**src/rtl/match_seq_pkg.sv**
```systemverilog
// Shared types, select constants and result-word helper for the match sequencer.
package match_seq_pkg;

  // Upper bound on the packed result width handled by res_word().
  localparam int unsigned RES_MAX_BITS = 1024;

  typedef enum logic [2:0] {
    ST_IDLE     = 3'd0,
    ST_TEMP     = 3'd1,
    ST_WIND     = 3'd2,
    ST_WAIT_RES = 3'd3,
    ST_WRITE    = 3'd4,
    ST_DONE     = 3'd5,
    ST_ERR      = 3'd6
  } state_e;

  localparam logic MEM_RD       = 1'b0;
  localparam logic MEM_WR       = 1'b1;
  localparam logic SEL_TEMPLATE = 1'b0;
  localparam logic SEL_WINDOW   = 1'b1;

  // Word k (32 bits) of a packed result, word 0 at the LSBs.
  function automatic logic [31:0] res_word(input logic [RES_MAX_BITS-1:0] res,
                                           input int unsigned k);
    logic [RES_MAX_BITS-1:0] sh;
    sh = res >> (32 * k);
    return sh[31:0];
  endfunction

endpackage

```
**src/rtl/match_seq_counter.sv**
```systemverilog
// Clear/enable up-counter; clear has priority over enable.
module match_seq_counter #(
  parameter int unsigned W = 8
) (
  input  logic         clk,
  input  logic         rst,
  input  logic         clr_i,
  input  logic         en_i,
  output logic [W-1:0] cnt_o
);

  logic [W-1:0] cnt_q;

  // Count register.
  always_ff @(posedge clk or posedge rst) begin
    if (rst)        cnt_q <= '0;
    else if (clr_i) cnt_q <= '0;
    else if (en_i)  cnt_q <= cnt_q + W'(1);
  end

  assign cnt_o = cnt_q;

endmodule

```
**src/rtl/match_sequencer.sv**
```systemverilog
// Frame sequencer: template fetch, window fetch, NCC result wait, result write-back.
// Optional watchdog with ERR state enabled by defining MATCH_SEQ_TIMEOUT_EN.
module match_sequencer
  import match_seq_pkg::*;
#(
  parameter  int unsigned NUM_SETS    = 150,
  parameter  int unsigned RES_WORDS   = 3,
  parameter  int unsigned NCC_W       = 64,
  parameter  int unsigned IDX_W       = 13,
  parameter  int unsigned ADDR_W      = 7,
  parameter  int unsigned TIMEOUT_CYC = 4096,
  localparam int unsigned CNT_W       = $clog2(NUM_SETS + 1),
  localparam int unsigned WI_W        = (RES_WORDS > 1) ? $clog2(RES_WORDS) : 1
) (
  input  logic              clk,
  input  logic              rst,
  input  logic              start,
  input  logic              abort,
  output logic              tmpl_en,
  input  logic [ADDR_W-1:0] tmpl_row,
  input  logic [ADDR_W-1:0] tmpl_col,
  input  logic              tmpl_done,
  output logic              win_en,
  input  logic [ADDR_W-1:0] win_row,
  input  logic [ADDR_W-1:0] win_col,
  input  logic              win_done,
  input  logic              res_valid,
  input  logic [NCC_W-1:0]  res_ncc,
  input  logic [IDX_W-1:0]  res_idx,
  output logic              mem_req,
  input  logic              mem_gnt,
  output logic              mem_rd_wr,
  output logic              mem_tem_win,
  output logic [ADDR_W-1:0] mem_row,
  output logic [ADDR_W-1:0] mem_col,
  output logic [31:0]       mem_wdata,
  output logic [WI_W-1:0]   mem_wr_index,
  output logic [CNT_W-1:0]  set_count,
  output logic              set_done,
  output logic              busy,
  output logic              timeout_err
);

  localparam int unsigned RES_BITS = 32 * RES_WORDS;
  localparam int unsigned PAD_W    = RES_BITS - NCC_W - IDX_W;

  if (NCC_W + IDX_W > RES_BITS) begin : g_bad_res_width
    $error("match_sequencer: NCC_W+IDX_W exceeds 32*RES_WORDS");
  end
  if (RES_BITS > RES_MAX_BITS) begin : g_bad_res_max
    $error("match_sequencer: RES_WORDS too large for res_word()");
  end
  if (NUM_SETS < 1 || TIMEOUT_CYC < 1) begin : g_bad_counts
    $error("match_sequencer: NUM_SETS and TIMEOUT_CYC must be >= 1");
  end

  state_e              state_q, state_d;
  logic [WI_W-1:0]     k_q, k_d;
  logic [RES_BITS-1:0] res_q, res_d;
  logic                set_inc, set_clr;
  logic [RES_BITS-1:0] res_packed;

  // Result layout: {ncc, idx, zero pad}, word 0 in the LSBs.
  assign res_packed = RES_BITS'({res_ncc, res_idx}) << PAD_W;

  // Sets completed in the current frame.
  match_seq_counter #(.W(CNT_W)) u_set_cnt (
    .clk   (clk),
    .rst   (rst),
    .clr_i (set_clr),
    .en_i  (set_inc),
    .cnt_o (set_count)
  );

`ifdef MATCH_SEQ_TIMEOUT_EN
  localparam int unsigned WD_W = $clog2(TIMEOUT_CYC + 1);

  logic            wd_en, wd_hit;
  logic [WD_W-1:0] wd_cnt;

  // Watchdog runs while waiting on a handler, the result or a grant.
  always_comb begin
    wd_en  = (state_q == ST_TEMP) || (state_q == ST_WIND) || (state_q == ST_WAIT_RES) ||
             ((state_q == ST_WRITE) && !mem_gnt);
    wd_hit = wd_en && (wd_cnt == WD_W'(TIMEOUT_CYC - 1));
  end

  // Watchdog counter restarts on every state change.
  match_seq_counter #(.W(WD_W)) u_wd_cnt (
    .clk   (clk),
    .rst   (rst),
    .clr_i (state_d != state_q),
    .en_i  (wd_en),
    .cnt_o (wd_cnt)
  );
`endif

  // State, write-word index and result registers.
  always_ff @(posedge clk or posedge rst) begin
    if (rst) begin
      state_q <= ST_IDLE;
      k_q     <= '0;
      res_q   <= '0;
    end else begin
      state_q <= state_d;
      k_q     <= k_d;
      res_q   <= res_d;
    end
  end

  // Next-state logic and Moore output decode.
  always_comb begin
    state_d      = state_q;
    k_d          = k_q;
    res_d        = res_q;
    set_inc      = 1'b0;
    set_clr      = 1'b0;
    tmpl_en      = 1'b0;
    win_en       = 1'b0;
    mem_req      = 1'b0;
    mem_rd_wr    = MEM_RD;
    mem_tem_win  = SEL_TEMPLATE;
    mem_row      = '0;
    mem_col      = '0;
    mem_wdata    = '0;
    mem_wr_index = '0;
    set_done     = 1'b0;
    timeout_err  = 1'b0;
    busy         = (state_q != ST_IDLE);

    case (state_q)
      ST_IDLE: begin
        set_clr = 1'b1;
        if (start && !abort) state_d = ST_TEMP;
      end
      ST_TEMP: begin
        tmpl_en     = 1'b1;
        mem_req     = 1'b1;
        mem_tem_win = SEL_TEMPLATE;
        mem_row     = tmpl_row;
        mem_col     = tmpl_col;
        if (tmpl_done) state_d = ST_WIND;
      end
      ST_WIND: begin
        win_en      = 1'b1;
        mem_req     = 1'b1;
        mem_tem_win = SEL_WINDOW;
        mem_row     = win_row;
        mem_col     = win_col;
        if (win_done) begin
          if (res_valid) begin
            res_d   = res_packed;
            state_d = ST_WRITE;
          end else begin
            state_d = ST_WAIT_RES;
          end
        end
      end
      ST_WAIT_RES: begin
        if (res_valid) begin
          res_d   = res_packed;
          state_d = ST_WRITE;
        end
      end
      ST_WRITE: begin
        mem_req      = 1'b1;
        mem_rd_wr    = MEM_WR;
        mem_wr_index = k_q;
        mem_wdata    = res_word(RES_MAX_BITS'(res_q), 32'(k_q));
        if (mem_gnt) begin
          if (k_q == WI_W'(RES_WORDS - 1)) begin
            k_d     = '0;
            set_inc = 1'b1;
            state_d = (set_count == CNT_W'(NUM_SETS - 1)) ? ST_DONE : ST_TEMP;
          end else begin
            k_d = k_q + WI_W'(1);
          end
        end
      end
      ST_DONE: begin
        set_done = 1'b1;
        set_clr  = 1'b1;
        state_d  = ST_IDLE;
      end
`ifdef MATCH_SEQ_TIMEOUT_EN
      ST_ERR: begin
        timeout_err = 1'b1;
      end
`endif
      default: state_d = ST_IDLE;
    endcase

`ifdef MATCH_SEQ_TIMEOUT_EN
    // A stalled wait escalates to ERR; only abort or reset leaves it.
    if (wd_hit) begin
      state_d = ST_ERR;
      k_d     = k_q;
      res_d   = res_q;
      set_inc = 1'b0;
    end
`endif

    // Abort outranks every other event in the same cycle.
    if (abort && (state_q != ST_IDLE)) begin
      state_d = ST_IDLE;
      k_d     = '0;
      res_d   = res_q;
      set_inc = 1'b0;
      set_clr = 1'b1;
    end
  end

endmodule

```
**config.mk**
```make
export PLATFORM = asap7
export DESIGN_NAME = match_sequencer
export DESIGN_NICKNAME = d
export VERILOG_FILES = /design/src/rtl/match_seq_pkg.sv /design/src/rtl/match_seq_counter.sv /design/src/rtl/match_sequencer.sv
export SDC_FILE = /design/constraint.sdc
export NUM_CORES = 1
export LEC_CHECK = 0
export ABC_AREA = 0
export BUFFER_PORTS_ARGS = -buffer_cell BUFx2_ASAP7_75t_R
export CAP_MARGIN = 20
export CORE_ASPECT_RATIO = 0.7
export CORE_MARGIN = 1
export CORE_UTILIZATION = 52
export CORNER = TC
export CTS_CLUSTER_SIZE = 24
export DETAILED_ROUTE_END_ITERATION = 10
export PLACE_DENSITY = 0.9
export SLEW_MARGIN = 20
export SYNTH_ARGS = -nofsm -noshare
export SYNTH_HDL_FRONTEND = slang
export SYNTH_SLANG_ARGS = --single-unit
```
**constraint.sdc**
```tcl
# times in ps, capacitances in fF
create_clock -name clk -period 435 [get_ports clk]
set_input_delay 21.75 -clock clk [delete_from_list [all_inputs] [get_ports clk]]
set_output_delay 21.75 -clock clk [all_outputs]
set_load 2 [all_outputs]
```
==> results.json, run 1 <==
{
  "layout_cell_share_with_drive_strength_beyond_1_pct": 56.0,
  "initial_core_utilization_pct": 53.9,
  "std_cell_rows": 36,
  "syn_inst": 513,
  "grt_first_pass_wirelength_um": 3040,
  "pin_count": 177,
  "tritoncts.num_buffers": 9,
  "stdcell_area_um2": 104,
  "grt_overflow": 0,
  "drt_first_pass_iters": 3,
  "floorplan.die.height_um": 12.0,
  "grtUsagem4_pct": 3.92,
  "run_status": "finished, final reports clean",
  "via_count": 6650,
  "antenna_cells": 0,
  "regArea_um2": 34.1,
  "critical_path_class": "reg -> out",
  "nNetsFinal": 1034,
  "worst_r2r_path_depth": 6,
  "critical_path_required_ps": 413,
  "cts_setup_buffers": 0,
  "relSlewSlack_pct": 51.9,
  "slowest_stage": "DFFASRHQNx1",
  "cp-start-kind": "flip-flop",
  "ys_top_cells_by_area": "DFFASRHQNx1 46%, OA21x2 13%, NAND2x1 11%",
  "globalRoutem3Util_pct": 24.2,
  "netlist_area_um2": 74.7,
  "clock-skew-final_ps": 3.84,
  "first_iter_violations": 139,
  "post_synth.cell_area_avg_um2": 0.146,
  "multiInputGateArea_um2": 33.6,
  "worstMarginPinSlew_ps": 154,
  "place_inst": 818,
  "cp.arrival_ps": 373,
  "synthArstFlopShare_pct": 100,
  "reg2reg_to": "res_q[76]",
  "crit_fanout": 40,
  "path_cells": "INVx3 > OR3x2 > INVx2 > OA21x2 > BUFx2",
  "port_buffers": 175,
  "chipWidth_um": 16.3,
  "grt_max_degree": 77,
  "yosysWarnings": 1,
  "max_freq_mhz": 2530,
  "worst-r2r-setup-slack_ps": 87,
  "setup_viol_count_final": 0,
  "global_route.peak_usage_layer": "M2",
  "synthMostInstantiatedCell": "OA21x2",
  "filler_instances": 633,
  "cp-endpoint": "mem_wdata[23]",
  "grt.total_usage_pct": 11.8,
  "clk_latency_ps": 65,
  "grt_use_m2_pct": 24.9,
  "synthFlopType": "DFFASRHQNx1",
  "power.static_leakage_nw": 86.3,
  "fin_tns_setup_ps": 0,
  "final_cell_count_no_fill": 997,
  "ys_seq_elements": 90,
  "timing.hold.worst.class": "in -> reg",
  "area_growth_pct": 39.8,
  "slew_viol_final": 0,
  "dieArea_um2": 196,
  "max_cap_violation_count": 0,
  "share_of_synthesized_area_occupied_by_flip_flops_and_latches_pct": 45.7,
  "routed_via_density": 6.67,
  "numClockSinks": 90,
  "ant_nets": 0,
  "h_tree_level_count": 3,
  "timing.final.crit_period_ps": 395,
  "remaining_drc_errors": 0,
  "placed_area_um2": 89.8,
  "fraction_of_synthesized_cell_area_taken_by_the_top_area_cell_type_pct": 45.7,
  "postRouteWirelength_um": 1910,
  "floorplan.core_area_um2": 139,
  "synth_common_cells": "97 x OA21x2, 96 x NAND2x1, 90 x DFFASRHQNx1",
  "power_per_cell_area_nw_per_um2": 8970,
  "peakVddDrop_mv": 3.32,
  "grt_setup_unrepaired": "false",
  "gp_routability_congestion": 0.569,
  "synth.lib_cells_used.distinct": 38,
  "layout_worst_path_cycle_share_pct": 90.8,
  "clock-root-buffer": "BUFx4",
  "synth_top_area_cell": "DFFASRHQNx1",
  "cts-root-to-sink-buffers": 2,
  "regToRegStartpoint": "state_q[1]",
  "fin_util_pct": 75.3,
  "setup.worst_path.start": "state_q[0]",
  "crit_path_max_incr_delay_ps": 94,
  "detail_route.wl_per_cell_um": 1.91,
  "tritoncts": "built",
  "endpoint_kind": "primary output",
  "hold_viol": 0,
  "clk_transition_reported_paths_ps": 25,
  "hpwl_um": 1270,
  "first_global_vias": 6503
}
## registers in the layout, indices dropped and copies added, names as in the netlist
signal / flops
k_q: 2
res_q: 77
state_q: 3
u_set_cnt.cnt_o: 8
## timing repair
item	in CTS	in global routing
hold endpoints to repair	80	18
resized for setup	0	0
hold buffers	158	4
## placed cells by master, fill, tap and decap left out, types with 6 or more instances in the layout
cell type    count
OA211x2         15
INVx1           42
AO21x1           9
TIEHIx1         90
AND2x2          24
BUFx3            6
OR3x1            7
BUFx2          337
NAND2x1         96
DFFASRHQNx1     90
BUFx4            9
OA21x2          97
AO32x1          15
AND3x1          21
OAI22x1         19
## worst max-delay path: cells and delay by family, from the launching register on
family                 cells  cell delay, ps
and+or+nand+nor            1              47
DFF                        1              94
AOI/OAI and AO/OA          1              42
buffers and inverters      3             115
## worst min path at each step
stage	from	cells after the start	slack [ps]	end
2_1_floorplan	abort	1	16	state_q[2]
6_report	tmpl_done	4	3	state_q[0]
5_1_grt	tmpl_done	4	0.09	state_q[0]
4_1_cts	tmpl_done	4	0.2	state_q[0]
3_5_place_dp	abort	2	41	state_q[2]
3_3_place_gp	abort	2	41	state_q[2]
## kinds of logic (layout without fill, tap and decap cells)
kind of cell | count (synthesis) | after routing | synth area share, %
buffers and inverters | 88 | 411 | 9.14
and+or+nand+nor | 163 | 163 | 19.4
xor gates and xnor gates | 4 | 4 | 0.859
other | 2 | 91 | 0.117
DFF | 90 | 90 | 45.7
AOI/OAI and AO/OA | 166 | 166 | 24.8
## metrics by stage
stage	power, W	worst slack [ps]	hold slack (ps)
after floorplan	0.000703	176	16.4
after global placement	0.000746	113	41.3
final	0.000936	40.2	3.13
after CTS	0.000929	43.4	0.198
after detailed placement	0.000755	104	41.1
after global routing	0.000964	24.9	0.0857
## power by group
part | internal [W] | switching, W | total [W]
Combinational | 0.000203 | 0.000132 | 0.000335
Sequential | 0.000364 | 0.0000795 | 0.000444
Clock | 0.0000745 | 0.0000820 | 0.000157
Total | 0.000642 | 0.000293 | 0.000936
## metal layers
layer	up-vias	wire length [um]
M1	2460	-
M2	3512	591
M3	561	945
M4	117	246
M5	0	121
M6	0	0
M7	-	0
## layout make-up
class / count / share of cell area [%]
clock buffers: 13 / 1.61
clock inverters: 2 / 0.377
inverters: 48 / 2.12
multi-input cells: 333 / 32.2
flip-flops and latches: 90 / 32.7
well taps: 72 / 2.01
tie cells: 91 / 3.81
repair buffers: 348 / 25.1
Power figures use the tool's default switching activity.
==> inputs of run 2 (changes only) <==
--- a/config.mk
+++ b/config.mk
@@ -7,14 +7,13 @@
 export LEC_CHECK = 0
 export ABC_AREA = 0
 export BUFFER_PORTS_ARGS = -buffer_cell BUFx2_ASAP7_75t_R
-export CAP_MARGIN = 20
 export CORE_ASPECT_RATIO = 0.7
 export CORE_MARGIN = 1
-export CORE_UTILIZATION = 52
+export CORE_UTILIZATION = 40
 export CORNER = TC
 export CTS_CLUSTER_SIZE = 24
 export DETAILED_ROUTE_END_ITERATION = 10
-export PLACE_DENSITY = 0.9
+export PLACE_DENSITY = 0.74
 export SLEW_MARGIN = 20
 export SYNTH_ARGS = -nofsm -noshare
 export SYNTH_HDL_FRONTEND = slang
==> results.json, run 2 (synthesis gave the netlist of run 1 again) <==
{
  "port_buffers": 175,
  "grt.total_usage_pct": 8.86,
  "antenna_cells": 0,
  "dieArea_um2": 246,
  "h_tree_level_count": 3,
  "grt_overflow": 0,
  "hold_viol": 0,
  "power_per_cell_area_nw_per_um2": 8840,
  "grt_first_pass_wirelength_um": 2870,
  "nNetsFinal": 1037,
  "worstMarginPinSlew_ps": 189,
  "critical_path_required_ps": 413,
  "max_cap_violation_count": 0,
  "grt_max_degree": 55,
  "postRouteWirelength_um": 1780,
  "grt_setup_unrepaired": "false",
  "first_iter_violations": 111,
  "numClockSinks": 90,
  "chipWidth_um": 18.3,
  "cts_resized": 0,
  "critical_path.top_delay_family": "buffers and inverters",
  "power.static_leakage_nw": 86.6,
  "timing.final.crit_period_ps": 409,
  "crit_fanout": 26,
  "clk_latency_ps": 66,
  "setup_viol_count_final": 0,
  "ant_nets": 0,
  "floorplan.core_area_um2": 184,
  "via_count": 6386,
  "slew_viol_final": 0,
  "report.power.total_w": 0.000922,
  "clk_transition_reported_paths_ps": 28,
  "critPathBufInv": 3,
  "seq_power_share_pct": 48.0,
  "switching_power_summed_over_all_nets_w": 0.000293,
  "regMostFlops": "res_q",
  "remaining_drc_errors": 0,
  "clock-root-buffer": "BUFx4",
  "endpoint_kind": "primary output",
  "share_clk_of_total_power_pct": 16.2,
  "max_freq_mhz": 2440,
  "layout_common_cells": "337 x BUFx2, 97 x OA21x2, 96 x NAND2x1",
  "timing.hold.worst.class": "in -> reg",
  "area_growth_pct": 39.8,
  "hpwl_um": 1240,
  "clock-skew-final_ps": 4.59,
  "critical_path_class": "reg -> out",
  "initial_core_utilization_pct": 40.5,
  "cp.arrival_ps": 388,
  "cp-start-kind": "flip-flop",
  "routed_via_density": 6.30,
  "tritoncts.num_buffers": 9,
  "layout_worst_path_cycle_share_pct": 94.1,
  "pin_count": 177,
  "crit_path_max_incr_delay_ps": 107,
  "detail_route.wl_per_cell_um": 1.76,
  "layout_cell_share_with_drive_strength_beyond_1_pct": 56.2,
  "path_cells": "OR3x2 > INVx2 > BUFx3 > OA21x2 > BUFx2",
  "std_cell_rows": 42,
  "path_depth": 5,
  "layout_commonest_cell": "BUFx2",
  "worst_r2r_path_depth": 6,
  "largest_register_ff_count": 77,
  "place_inst": 832,
  "comb_power_share_pct": 35.8,
  "relSlewSlack_pct": 40.8,
  "floorplan.die.height_um": 13.4,
  "run_status": "finished, final reports clean",
  "tritoncts": "built",
  "power_report.internal_total_w": 0.000629,
  "worst_hold_path_cell_count": 4,
  "slowest_stage": "DFFASRHQNx1",
  "first_global_vias": 6074,
  "fin_tns_setup_ps": 0,
  "cts-root-to-sink-buffers": 2,
  "peakVddDrop_mv": 4.83,
  "fin_worst_hold_slack_ps": 4.81,
  "power_switching_share_pct": 31.8,
  "drt_first_pass_iters": 4,
  "final_cell_count_no_fill": 1013,
  "gp_routability_congestion": 0.542
}
-- run 2: power by group through the flow --
stage	logic [W]	clock network, W	registers [W]
6_report	0.000330	0.000149	0.000443
5_1_grt	0.000347	0.000158	0.000449
4_1_cts	0.000328	0.000152	0.000443
3_5_place_dp	0.000302	0	0.000451
3_3_place_gp	0.000300	0	0.000451
2_1_floorplan	0.000263	0	0.000440
-- run 2: final cells by class --
class	count	area [um^2]
multi-input cells	333	33.6
tie cells	91	3.98
repair buffers	351	26.2
fillers	959	80.0
well taps	84	2.45
clock inverters	5	0.423
inverters	48	2.22
clock buffers	11	1.33
flip-flops and latches	90	34.1
-- run 2: worst paths after layout --
kind,startpoint,to,slack [ps]
worst min register to register,res_q[88],res_q[88],69
min in group asynchronous,rst,res_q[84],13
max in group asynchronous,rst,res_q[64],291
worst max register to register,state_q[2],res_q[36],72
worst max-delay path,state_q[2],mem_wdata[22],26
worst min-delay path,res_valid,state_q[1],5
-- run 2: what timing repair did --
item,CTS,global route
pin swaps,0,1
setup endpoints to repair,14,9
endpoints found under the hold margin,135,1
setup buffers,1,2
hold buffers,161,1
-- run 2: through the flow --
| step | cell area, um^2 | utilization (%) | worst slack, ps |
|---|---|---|---|
| after global routing | 104 | 56.6 | 8.00 |
| after CTS | 104 | 56.4 | 18.5 |
| after detailed placement | 90.5 | 49.1 | 69.7 |
| after floorplan | 78.6 | - | 176 |
| after global placement | 90.5 | 49.1 | 72.3 |
| final | 104 | 56.6 | 25.7 |
-- run 2: per-layer routing --
metal | track usage [%] | wire [um]
M7 | 0 | 0
M6 | 0 | 0
M5 | 2.99 | 96
M4 | 3.80 | 208
M3 | 16.0 | 770
M2 | 20.9 | 705
-- run 2: worst reg2reg max path, stage by stage (launching register included) --
cell         delay [ps]
DFFASRHQNx1         108
INVx2                23
OR4x1                37
AO21x2               67
BUFx6f               57
NAND2x1              30
OA21x2               24
==> inputs of run 3 (changes only) <==
--- a/config.mk
+++ b/config.mk
@@ -5,7 +5,6 @@
 export SDC_FILE = /design/constraint.sdc
 export NUM_CORES = 1
 export LEC_CHECK = 0
-export ABC_AREA = 0
 export BUFFER_PORTS_ARGS = -buffer_cell BUFx2_ASAP7_75t_R
 export CORE_ASPECT_RATIO = 0.7
 export CORE_MARGIN = 1
==> constraint.sdc (replaced) <==
# times in ps, capacitances in fF
create_clock -name clk -period 435 [get_ports clk]
set_input_delay 21.75 -clock clk [delete_from_list [all_inputs] [get_ports clk]]
set_output_delay 21.75 -clock clk [all_outputs]
set_load 5 [all_outputs]
==> results.json, run 3 (synthesis gave the netlist of run 1 again) <==
{
  "power.static_leakage_nw": 84.4,
  "ant_nets": 0,
  "cts-root-to-sink-buffers": 2,
  "via_count": 6425,
  "timing.final.crit_period_ps": 407,
  "grt_max_degree": 90,
  "layout_worst_path_cycle_share_pct": 93.6,
  "layout_commonest_cell": "BUFx2",
  "crit_fanout": 40,
  "worst_r2r_path_depth": 6,
  "postRouteWirelength_um": 1820,
  "chipWidth_um": 18.3,
  "nNetsFinal": 1030,
  "h_tree_level_count": 3,
  "tritoncts.num_buffers": 9,
  "clock-skew-final_ps": 4.48,
  "critical_path_required_ps": 413,
  "switching_power_summed_over_all_nets_w": 0.000300,
  "grt_overflow": 0,
  "largest_register_ff_count": 77,
  "share_clk_of_total_power_pct": 15.9,
  "seq_power_share_pct": 47.6,
  "gp_routability_congestion": 0.542,
  "timing.hold.worst.class": "in -> async",
  "dieArea_um2": 246,
  "layout_cell_share_with_drive_strength_beyond_1_pct": 55.9,
  "power_report.internal_total_w": 0.000630,
  "run_status": "finished, final reports clean",
  "slew_viol_final": 0,
  "clk_transition_reported_paths_ps": 28,
  "clk_latency_ps": 66,
  "initial_core_utilization_pct": 40.5,
  "port_buffers": 175,
  "remaining_drc_errors": 0,
  "floorplan.core_area_um2": 184,
  "grt.total_usage_pct": 8.97,
  "tritoncts": "built",
  "grt_first_pass_wirelength_um": 2900,
  "power_per_cell_area_nw_per_um2": 8980,
  "fin_util_pct": 56.1,
  "relSlewSlack_pct": 31.9,
  "fin_tns_setup_ps": 0,
  "layout_common_cells": "338 x BUFx2, 97 x OA21x2, 96 x NAND2x1",
  "cp-start-kind": "flip-flop",
  "max_freq_mhz": 2460,
  "numClockSinks": 90,
  "hpwl_um": 1230,
  "grt_setup_unrepaired": "false",
  "comb_power_share_pct": 36.5,
  "area_growth_pct": 38.6,
  "std_cell_rows": 42,
  "first_global_vias": 6073,
  "first_iter_violations": 185,
  "routed_via_density": 6.39,
  "regMostFlops": "res_q",
  "cp.arrival_ps": 385,
  "max_cap_violation_count": 0,
  "power_switching_share_pct": 32.2,
  "clock-root-buffer": "BUFx4",
  "floorplan.die.height_um": 13.4,
  "hold_viol": 0,
  "detail_route.wl_per_cell_um": 1.81,
  "antenna_cells": 0,
  "drt_first_pass_iters": 4,
  "endpoint_kind": "primary output",
  "peakVddDrop_mv": 4.58,
  "worstMarginPinSlew_ps": 218,
  "pin_count": 177,
  "setup_viol_count_final": 0,
  "critical_path_class": "reg -> out"
}
==> run 3: cell types whose count changed in the layout (fill, tap and decap cells not counted), sizes merged <==
cell  before  now
BUF      362  357
INV       53   51
==> run 3: final timing paths <==
| path | startpoint | slack (ps) | end |
|---|---|---|---|
| worst max-delay path | state_q[0] | 28 | mem_wr_index[1] |
| worst min-delay path | rst | 1 | res_q[81] |
| worst max register to register | state_q[2] | 60 | res_q[48] |
| worst min register to register | res_q[54] | 70 | res_q[54] |
| max in group asynchronous | rst | 306 | res_q[51] |
| min in group clk | res_valid | 6 | state_q[0] |
==> run 3: area by class of cell <==
type	instances	area, um^2
fill	933	80.8
multi-input combinational	333	33.6
timing repair buffer	344	25.4
sequential	90	34.1
clock inverter	3	0.248
tap	84	2.45
clock buffer	13	1.47
inverter	48	2.22
tie	91	3.98
==> run 3: per-stage QoR <==
stage / hold slack (ps) / setup slack, ps / total power (W) / instance area [um^2] / cells
2_1_floorplan: 16.4 / 170 / 0.000715 / 78.6 / 602
3_3_place_gp: 43.3 / 105 / 0.000760 / 90.0 / 829
3_5_place_dp: 42.8 / 99.8 / 0.000763 / 90.0 / 829
4_1_cts: 2.20 / 30.0 / 0.000931 / 103 / 1006
5_1_grt: 1.63 / 13.6 / 0.000962 / 103 / 1006
6_report: 1.18 / 28.0 / 0.000930 / 103 / 1006
==> run 3: power groups by stage <==
stage | Combinational (W) | Sequential [W] | Clock [W]
2_1_floorplan | 0.000275 | 0.000440 | 0
5_1_grt | 0.000355 | 0.000449 | 0.000158
3_3_place_gp | 0.000310 | 0.000450 | 0
4_1_cts | 0.000339 | 0.000443 | 0.000150
6_report | 0.000339 | 0.000442 | 0.000148
3_5_place_dp | 0.000314 | 0.000450 | 0
==> run 3: critical path, cell delays in order (launching register included) <==
cell and delay [ps]:
DFFASRHQNx1 95, INVx3 28, OR3x2 47, INVx2 67
AND2x2 42, BUFx2 28
==> run 3: timing repair <==
| item | in CTS | in global routing |
|---|---|---|
| setup buffers | 0 | 0 |
| hold endpoints to repair | 134 | 0 |
| hold buffers | 161 | 0 |
| setup endpoints to repair | 0 | 0 |
| gates resized for setup | 0 | 0 |
==> run 3: metal layers <==
layer	part of all wire (%)	vias up	global-route usage, %	routed length, um
M7	0	-	0	0
M6	0	0	0	0
M5	5.4	0	3.18	98
M4	11	111	3.51	199
M3	45	426	16.4	819
M2	39	3435	21.2	701
M1	-	2453	-	-
